$ cat src/rtl/rom_port_arbiter.sv
// Two-requester arbiter sharing one ROM read port between fetch (F) and data (D) paths.
// Round-robin on ties; each access is IDLE/CAPTURE -> ISSUE -> CAPTURE with a registered valid pulse.
module rom_port_arbiter #(
    parameter int MEM_ADDR  = 6,
    parameter int MEM_EXTRA = 4,
    localparam int AW = MEM_ADDR + 1,
    localparam int DW = (2 ** MEM_EXTRA) * 8
) (
    input  logic                 clk,
    input  logic                 reset,
    input  logic                 f_req,
    input  logic [AW-1:0]        f_addr,
    input  logic [MEM_EXTRA-1:0] f_extra,
    input  logic [AW-1:0]        f_lower,
    input  logic [AW-1:0]        f_upper,
    input  logic                 d_req,
    input  logic [AW-1:0]        d_addr,
    input  logic [MEM_EXTRA-1:0] d_extra,
    input  logic [AW-1:0]        d_lower,
    input  logic [AW-1:0]        d_upper,
    output logic                 f_gnt,
    output logic                 f_valid,
    output logic [DW-1:0]        f_data,
    output logic                 f_error,
    output logic                 d_gnt,
    output logic                 d_valid,
    output logic [DW-1:0]        d_data,
    output logic                 d_error,
    output logic [AW-1:0]        mem_addr,
    output logic [MEM_EXTRA-1:0] mem_extra,
    output logic [AW-1:0]        mem_lower_bound,
    output logic [AW-1:0]        mem_upper_bound,
    input  logic [DW-1:0]        mem_data,
    input  logic                 mem_error,
    output logic                 busy
);

    typedef enum logic [1:0] {S_IDLE, S_ISSUE, S_CAPTURE} state_t;
    localparam logic OWN_F = 1'b0;
    localparam logic OWN_D = 1'b1;

    state_t               state_q, state_d;
    logic                 owner_q, owner_d;
    logic                 last_q, last_d;
    logic                 f_gnt_q, f_gnt_d, d_gnt_q, d_gnt_d;
    logic                 f_valid_q, f_valid_d, d_valid_q, d_valid_d;
    logic                 f_error_q, f_error_d, d_error_q, d_error_d;
    logic [DW-1:0]        f_data_q, f_data_d, d_data_q, d_data_d;
    logic [AW-1:0]        mem_addr_q, mem_addr_d;
    logic [MEM_EXTRA-1:0] mem_extra_q, mem_extra_d;
    logic [AW-1:0]        mem_lower_q, mem_lower_d;
    logic [AW-1:0]        mem_upper_q, mem_upper_d;

    logic any_req;
    logic winner;
    logic arb;

    assign any_req = f_req | d_req;
    // Lone requester wins outright; on a tie the side that did not win last time goes.
    assign winner  = (f_req && d_req) ? ~last_q : d_req;

    always_comb begin
        state_d     = state_q;
        owner_d     = owner_q;
        last_d      = last_q;
        f_gnt_d     = 1'b0;
        d_gnt_d     = 1'b0;
        f_valid_d   = 1'b0;
        d_valid_d   = 1'b0;
        f_error_d   = f_error_q;
        d_error_d   = d_error_q;
        f_data_d    = f_data_q;
        d_data_d    = d_data_q;
        mem_addr_d  = mem_addr_q;
        mem_extra_d = mem_extra_q;
        mem_lower_d = mem_lower_q;
        mem_upper_d = mem_upper_q;
        arb         = 1'b0;

        case (state_q)
            S_IDLE: arb = 1'b1;
            S_ISSUE: state_d = S_CAPTURE;
            S_CAPTURE: begin
                arb = 1'b1;
                if (owner_q == OWN_F) begin
                    f_data_d  = mem_data;
                    f_error_d = mem_error;
                    f_valid_d = 1'b1;
                end else begin
                    d_data_d  = mem_data;
                    d_error_d = mem_error;
                    d_valid_d = 1'b1;
                end
            end
            default: state_d = S_IDLE;
        endcase

        // Arbitration shares the CAPTURE edge so back-to-back accesses take two cycles.
        if (arb) begin
            if (any_req) begin
                state_d = S_ISSUE;
                owner_d = winner;
                last_d  = winner;
                if (winner == OWN_F) begin
                    f_gnt_d     = 1'b1;
                    mem_addr_d  = f_addr;
                    mem_extra_d = f_extra;
                    mem_lower_d = f_lower;
                    mem_upper_d = f_upper;
                end else begin
                    d_gnt_d     = 1'b1;
                    mem_addr_d  = d_addr;
                    mem_extra_d = d_extra;
                    mem_lower_d = d_lower;
                    mem_upper_d = d_upper;
                end
            end else begin
                state_d = S_IDLE;
            end
        end
    end

    always_ff @(posedge clk or posedge reset) begin
        if (reset) begin
            state_q     <= S_IDLE;
            owner_q     <= OWN_F;
            last_q      <= OWN_D;
            f_gnt_q     <= 1'b0;
            d_gnt_q     <= 1'b0;
            f_valid_q   <= 1'b0;
            d_valid_q   <= 1'b0;
            f_error_q   <= 1'b0;
            d_error_q   <= 1'b0;
            f_data_q    <= '0;
            d_data_q    <= '0;
            mem_addr_q  <= '0;
            mem_extra_q <= '0;
            mem_lower_q <= '0;
            mem_upper_q <= '1;
        end else begin
            state_q     <= state_d;
            owner_q     <= owner_d;
            last_q      <= last_d;
            f_gnt_q     <= f_gnt_d;
            d_gnt_q     <= d_gnt_d;
            f_valid_q   <= f_valid_d;
            d_valid_q   <= d_valid_d;
            f_error_q   <= f_error_d;
            d_error_q   <= d_error_d;
            f_data_q    <= f_data_d;
            d_data_q    <= d_data_d;
            mem_addr_q  <= mem_addr_d;
            mem_extra_q <= mem_extra_d;
            mem_lower_q <= mem_lower_d;
            mem_upper_q <= mem_upper_d;
        end
    end

    assign f_gnt           = f_gnt_q;
    assign d_gnt           = d_gnt_q;
    assign f_valid         = f_valid_q;
    assign d_valid         = d_valid_q;
    assign f_error         = f_error_q;
    assign d_error         = d_error_q;
    assign f_data          = f_data_q;
    assign d_data          = d_data_q;
    assign mem_addr        = mem_addr_q;
    assign mem_extra       = mem_extra_q;
    assign mem_lower_bound = mem_lower_q;
    assign mem_upper_bound = mem_upper_q;
    assign busy            = (state_q != S_IDLE);

endmodule

$ cat config.mk
export PLATFORM = ihp-sg13g2
export DESIGN_NAME = rom_port_arbiter
export DESIGN_NICKNAME = d
export VERILOG_FILES = /design/src/rtl/rom_port_arbiter.sv
export SDC_FILE = /design/constraint.sdc
export NUM_CORES = 1
export LEC_CHECK = 0
export BUFFER_PORTS_ARGS = -buffer_cell sg13g2_buf_2
export CORE_MARGIN = 24
export CORE_UTILIZATION = 45
export CTS_CLUSTER_DIAMETER = 80
export DETAILED_ROUTE_END_ITERATION = 10
export GPL_ROUTABILITY_DRIVEN = 1
export PLACE_DENSITY = 0.82
export SKIP_CTS_REPAIR_TIMING = 1
export SLEW_MARGIN = 15
export SYNTH_ARGS = -nofsm -noshare
export SYNTH_HDL_FRONTEND = slang
export SYNTH_SLANG_ARGS = --single-unit
export TNS_END_PERCENT = 30
$ cat constraint.sdc
create_clock -name clk -period 7.1 [get_ports clk]
set_input_delay 2.13 -clock clk [delete_from_list [all_inputs] [get_ports clk]]
set_output_delay 2.13 -clock clk [all_outputs]
set_load 0.03 [all_outputs]
==> Word-level counts from Yosys, hierarchy flattened <==
Cells that the tools add are included.
{ "totals": {"register_bits": 291, "output_inout_bits": 288, "inputBits": 183, "word_cells": 47} }
{ "classes": {"n_eq_ne": 3, "bitwise_logic": 3, "n_reduce_logical": 7, "n_mux": 19} }
{ "op_table": {"columns": ["cell", "count"], "rows": [
  ["$mux W7", 3],
  ["$mux W1", 13],
  ["$reduce_and A2 Y1", 3],
  ["$mux W4", 1],
  ["$pmux W2 S2", 1],
  ["$eq A2 B1 Y1 const B", 1],
  ["$eq A2 B2 Y1 const B", 1],
  ["$logic_not A2 Y1", 1],
  ["$mux W2", 1],
  ["$ne A2 B1 Y1 const B", 1],
  ["$not A1 Y1", 2],
  ["$reduce_bool A2 Y1", 1],
  ["$reduce_or A2 Y1", 1],
  ["$logic_and A1 B1 Y1", 1],
  ["$or A1 B1 Y1", 1]
]} }

==> Longest topological paths before layout <==
Gate-level depths: netlist of the first run.
{ "depth": {"ltp_word": 5, "ltp_mapped": 6, "mapped_depth_nobuf": 4} }

==> Worst setup path after synthesis of the first run <==
OpenSTA, ideal clock, no wires.
{ "synth_path": {"path_kind": "register to output", "startpoint": "reg state_q[0]", "endpoint": "out busy", "stages_incl_launch_ff": 4, "arrival_time_ns": 0.616, "t_required_ns": 4.970, "slack_ns": 4.354, "n_path_buf": 2, "cell_sequence": "dfrbpq_1 -> buf_4 -> buf_1 -> or2_1"} }
{ "synth_between": {"elab_chain_cells": 1} }
{ "synth_rtl": {"columns": ["item", "line_no", "text"], "rows": [
  ["start: declaration", "42", "state_t state_q, state_d;"],
  ["start signal: assignment", "141", "state_q <= state_d;"],
  ["$reduce_bool A2 Y1", "171", "assign busy = (state_q != S_IDLE);"],
  ["end: declaration", "35", "output logic busy"]
]} }
No other way between the ends.

==> results.json, run 1 <==
{
  "drc_errors": 0,
  "grt_start_max_net_pins": 9,
  "io_pins": 471,
  "nets": 1520,
  "place.gp.congestion": 0.645,
  "timing.final.hold_violations": 0,
  "max_freq_ghz": 0.285,
  "syn_area_um2": 21600,
  "slew_headroom": 0.826,
  "status": "finished clean",
  "fin_crit_sh": 0.494,
  "core-area_um2": 47200,
  "crit_slowest_cell": "buf_1",
  "drv_slew": 0,
  "grt_pass1_wl_mm": 74.2,
  "wl_per_cell_um": 38.4,
  "die_area_um2": 71300,
  "fin_util": 0.587,
  "taps": 0,
  "clkSinkCount": 291,
  "final_area_um2": 27700,
  "diodes": 0,
  "die_x_um": 267,
  "wl_metal4_um": 339,
  "portBuffers": 470,
  "rsz0062_at_grt": "false",
  "wl_metal2_mm": 26.1,
  "cts_root_buf": "buf_8",
  "cp.arrival_ns": 3.63,
  "register_area_um2": 14300,
  "worstPathCellList": "buf_2, inv_2, buf_1, buf_1, buf_1, buf_1, buf_1, buf_1",
  "worst_pin_slew_ns": 0.436,
  "fin_setup_tns_ns": 0,
  "yosysWarnings": 1,
  "dp_hpwl_mm": 42.6,
  "drtIter0Drc": 375,
  "period_minus_slack_ns": 3.51,
  "dr_wl_metal3_mm": 25.0,
  "postRouteAntennaNets": 0,
  "syn_avg_cell_area_um2": 28.6,
  "synth_cell_types": 22,
  "cts_buffers": 47,
  "muxShareOfSynthArea": 0.218,
  "area_growth_pct": 28.3,
  "start_util": 0.458,
  "synth_compound_area_frac": 0.0503,
  "cp.required_ns": 7.22,
  "final_cell_count_no_fill": 1341,
  "irDropWorstVdd_v": 0.00229,
  "grt_pass1_vias": 8946,
  "htree_num_levels": 3,
  "ys_ff_latch": 291,
  "dr.pass1.iters": 4,
  "overflow": 0,
  "via_per_inst": 6.00,
  "synth_comb_area_leader": "multiplexers",
  "synth_fp_nets": 938,
  "yosys.area_share.xor_xnor": 0,
  "clk_latency_ns": 0.30,
  "crit_top_cell": "buf_1",
  "cpPeakStageDelay_ns": 0.25,
  "multi_input_area_um2": 6110,
  "antenna_found_initial": 0,
  "die_h_um": 267,
  "dp_cells": 1288,
  "holdCritPathClass": "reg2reg",
  "powerDensity_nw_per_um2": 251,
  "cts.clk_slew.worst_paths_ns": 0.02,
  "postSynthCellCount": 755,
  "drive_gt1_frac": 0.393,
  "fin_skew_ns": 0.00968,
  "ys_seq_area_frac": 0.660,
  "place_area_um2": 25600,
  "cp-start-kind": "input pin",
  "cts_buffer_depth": 3,
  "p_leak_nw": 1460,
  "drv_fanout": 0,
  "finalSetupViolCount": 0,
  "cts_tree": "done",
  "worstSetupEndpointType": "asynchronous set/reset pin",
  "num-fill-cells": 2258,
  "wl_mm": 51.5,
  "grt_use_total": 0.0915,
  "maxCapViolations": 0,
  "fp-row-count": 57,
  "worst-setup-path-type": "in2async",
  "via_count": 8041,
  "synthSimpleGateAreaFrac": 0.0150,
  "worst-path-max-fanout": 8
}
-- path summary, 6_finish.rpt --
kind / startpoint / to / slack [ns] / cells after the start
min: state_q[1] / state_q[1] / 0.27 / 1
max reg2reg: state_q[1] / d_data[21] / 4.85 / 9
max: reset / f_data[26] / 3.59 / 8
max in group clk: f_req / mem_lower_bound[0] / 4.00 / 7
min in group asynchronous: reset / owner_q / 2.08 / 2
min reg2reg: state_q[1] / state_q[1] / 0.27 / 1
-- metrics by stage --
step / power (mW) / hold WS [ns] / setup slack, ns
detailed placement: 5.56 / 0.258 / 3.27
floorplan: 4.72 / 0.236 / 2.28
finish: 6.96 / 0.266 / 3.59
global route: 7.19 / 0.275 / 3.46
CTS: 6.99 / 0.265 / 3.58
global placement: 5.52 / 0.247 / 3.32
-- per-layer routing --
metal | track usage | up-vias | share of wire
Metal5 | 0 | - | 0
Metal4 | 0 | 0 | 0.0066
Metal3 | 0.159 | 73 | 0.49
Metal2 | 0.212 | 3853 | 0.51
Metal1 | - | 4115 | -
-- area by class of cell --
| class | instances | area share |
|---|---|---|
| flip-flops and latches | 291 | 0.515 |
| multi-input cells | 397 | 0.221 |
| repair buffers | 586 | 0.184 |
| clock buffers | 52 | 0.0766 |
| inverters | 14 | 0.00315 |
| clock inverters | 1 | 0.000197 |
-- power by group --
| group | switching (mW) | total (mW) | internal [mW] |
|---|---|---|---|
| clock | 0.470 | 1.42 | 0.949 |
| sequential | 0.282 | 3.53 | 3.25 |
| combinational | 1.20 | 2.01 | 0.805 |
| total | 1.96 | 6.96 | 5.00 |
-- cell usage in the layout (no fill, tap or decap), drive strengths merged --
master,synthesis,final
a21oi,44,44
and2,27,27
dfrbpq,291,291
nand3,1,1
a21o,7,7
buf,53,638
o21ai,26,26
nand2,2,2
mux2,259,259
a221oi,25,25
nor2b,2,2
or2,2,2
nor2,1,1
nand2b,1,1
inv,14,15
-- critical path: cells and delay by family --
kind / cells / cell delay, ns
buffers and inverters: 8 / 1.48
-- registers in the layout, summed over array words and instances, names as in the netlist, 2 cells and up --
signal,count
mem_addr,7
f_data,128
d_data,128
mem_lower_bound,7
mem_upper_bound,7
state_q,2
mem_extra,4
-- cell usage after synthesis, drive strengths merged --
cell	number	area [um2]
nand2	2	14.5
a221oi	25	363
a21oi	44	399
buf	53	1130
nand3	1	9.07
nor2b	2	21.8
a21o	7	88.9
or2	2	18.1
nor2	1	7.26
dfrbpq	291	14300
inv	14	85.3
nand2b	1	9.07
mux2	259	4700
o21ai	26	236
and2	27	245
-- cell families after synthesis --
family          Yosys count
flops                   291
mux                     259
compound gates          102
buf+inv                  67
simple gates             36
Power figures use the tool's default switching activity.
==> run 2: changes to the inputs <==
--- a/config.mk
+++ b/config.mk
@@ -5,13 +5,14 @@
 export SDC_FILE = /design/constraint.sdc
 export NUM_CORES = 1
 export LEC_CHECK = 0
+export ABC_AREA = 1
 export BUFFER_PORTS_ARGS = -buffer_cell sg13g2_buf_2
 export CORE_MARGIN = 24
-export CORE_UTILIZATION = 45
+export CORE_UTILIZATION = 46
 export CTS_CLUSTER_DIAMETER = 80
 export DETAILED_ROUTE_END_ITERATION = 10
 export GPL_ROUTABILITY_DRIVEN = 1
-export PLACE_DENSITY = 0.82
+export PLACE_DENSITY = 0.83
 export SKIP_CTS_REPAIR_TIMING = 1
 export SLEW_MARGIN = 15
 export SYNTH_ARGS = -nofsm -noshare
==> constraint.sdc (replaced) <==
create_clock -name clk -period 2.9 [get_ports clk]
set_input_delay 0.87 -clock clk [delete_from_list [all_inputs] [get_ports clk]]
set_output_delay 0.87 -clock clk [all_outputs]
set_load 0.03 [all_outputs]
==> run 2 against run 1 <==
Utilization fell by 0.86 points. Global-route usage rose by 0.35 points. Design area rose by 1.8%. Clock power rose by 140%. Highest routed layer unchanged.
==> results.json, run 2 <==
{
  "fin_crit_sh": 0.643,
  "ys_seq_area_frac": 0.626,
  "drv_slew": 0,
  "holdWs_ns": 0.271,
  "ys_ff_latch": 291,
  "via_per_inst": 5.72,
  "grt_pass1_vias": 10703,
  "die_h_um": 270,
  "holdPathStages": 1,
  "powerDensity_nw_per_um2": 588,
  "wl_per_cell_um": 30.6,
  "antenna_found_initial": 0,
  "synth_area_leader_cell": "dfrbpq_1",
  "cp.arrival_ns": 2.04,
  "clk_latency_ns": 0.31,
  "place.gp.congestion": 0.629,
  "synth.most_common_cell": "nand2_1",
  "rr_worst_depth": 9,
  "place_ws_ns": 0.741,
  "grt_use_total": 0.0950,
  "die_area_um2": 73200,
  "drc_errors": 0,
  "cts_buffers": 47,
  "power_frac_seq": 0.514,
  "timing.final.hold_violations": 0,
  "drive_gt1_frac": 0.310,
  "overflow": 0,
  "drtIter0Drc": 605,
  "fp-row-count": 58,
  "yosysWarnings": 1,
  "final_cell_mix": "477 x buf_2, 317 x nand2_1, 291 x dfrbpq_1, 260 x o21ai_1, 177 x inv_1",
  "dp_hpwl_mm": 45.3,
  "cts_root_buf": "buf_8",
  "cp-start-kind": "input pin",
  "synth_ff_type": "dfrbpq_1",
  "portBuffers": 470,
  "finalSetupViolCount": 0,
  "slew_headroom": 0.805,
  "synth_top_cell_area_share": 0.626,
  "irDropWorstVdd_v": 0.00717,
  "worstSetupEndpointType": "flop",
  "cts.clk_slew.worst_paths_ns": 0.02,
  "syn_area_um2": 22800,
  "via_count": 10295,
  "p_leak_nw": 1510,
  "post-route-worst-setup-slack_ns": 1.03,
  "synth_cell_types": 16,
  "worst-setup-path-type": "in2reg",
  "fin_setup_tns_ns": 0,
  "fin_skew_ns": 0.0105,
  "taps": 0,
  "final_common_cell": "buf_2",
  "worst-path-max-fanout": 8,
  "internal_power_mw": 11.6,
  "synth_fp_nets": 1379,
  "p_sw_mw": 4.96,
  "holdCritPathClass": "reg2reg",
  "rsz0062_at_grt": "false",
  "postRouteAntennaNets": 0,
  "syn_avg_cell_area_um2": 19.0,
  "maxCapViolations": 0,
  "io_pins": 471,
  "area_growth_pct": 23.8,
  "nets": 1979,
  "dr.pass1.iters": 4,
  "postSynthCellCount": 1196,
  "wl_mm": 55.0,
  "cp.required_ns": 3.08,
  "grt_start_max_net_pins": 9,
  "ys_top_cells_by_area": "dfrbpq_1 63%, o21ai_1 10%, nand2_1 10%, buf_16 5.4%, inv_1 4.2%",
  "period_minus_slack_ns": 1.87,
  "cts_tree": "done",
  "core-area_um2": 48700,
  "grt_pass1_wl_mm": 79.6,
  "worst_pin_slew_ns": 0.488,
  "synth_commonest_cells": "317 x nand2_1, 291 x dfrbpq_1, 260 x o21ai_1, 177 x inv_1, 50 x nand3_1",
  "diodes": 0,
  "clkPwrFrac": 0.207,
  "combPwrFrac": 0.279,
  "htree_num_levels": 3,
  "max_freq_ghz": 0.536,
  "num-fill-cells": 2478,
  "drv_fanout": 0,
  "start_util": 0.467,
  "clkSinkCount": 291,
  "die_x_um": 270,
  "swShare": 0.299,
  "cts_buffer_depth": 3,
  "status": "finished clean"
}
-- run 2: path summary, 6_finish.rpt --
path	slack, ns	end	startpoint
max reg2reg	1.33	f_data[124]	state_q[0]
min in group asynchronous	0.89	f_data[118]	reset
min reg2reg	0.27	state_q[1]	state_q[1]
max	1.03	mem_upper_bound[2]	d_req
max in group asynchronous	1.34	f_data[76]	reset
min	0.27	state_q[1]	state_q[1]
-- run 2: per-stage QoR --
stage / cell area, um2 / cells / util / power, mW
finish: 28200 / 1800 / 0.578 / 16.6
global route: 28200 / 1800 / 0.578 / 17.2
CTS: 28200 / 1800 / 0.578 / 16.6
detailed placement: 26100 / 1747 / 0.535 / 13.2
global placement: 26100 / 1747 / 0.535 / 13.0
floorplan: 22800 / 1196 / - / 11.2
-- run 2: area by class of cell --
cell class              count  area, um2  area share
flip-flops and latches    291      14300       0.506
repair buffers            623       5420       0.192
multi-input cells         653       5390       0.191
clock buffers              50       2070      0.0735
inverters                 180       1020      0.0361
clock inverters             3       23.6    0.000837
-- run 2: logic make-up (layout without fill, tap and decap cells) --
group / count (synthesis) / in the layout / synth area share
simple gates: 392 / 392 / 0.133
flops: 291 / 291 / 0.626
compound gates: 261 / 261 / 0.104
buf+inv: 252 / 856 / 0.137
-- run 2: routing by layer --
layer / wire length [um] / track usage / vias up
Metal5: 0 / 0 / -
Metal1: - / - / 5188
Metal2: 28300 / 0.232 / 4854
Metal3: 25000 / 0.155 / 253
Metal4: 1720 / 0.00130 / 0
-- run 2: power groups by stage --
stage | combinational [mW] | sequential (mW) | clock [mW]
after floorplan | 1.21 | 10.0 | 0
after global placement | 4.49 | 8.52 | 0
after detailed placement | 4.62 | 8.55 | 0
after CTS | 4.64 | 8.53 | 3.46
after global routing | 4.93 | 8.66 | 3.60
final | 4.62 | 8.53 | 3.43
-- run 2: worst max-delay path, cell delays in order --
cell and delay (ns):
buf_2 0.10, o21ai_1 0.41, buf_1 0.24, buf_2 0.16, buf_1 0.14, nand2_1 0.09
nand2_2 0.04
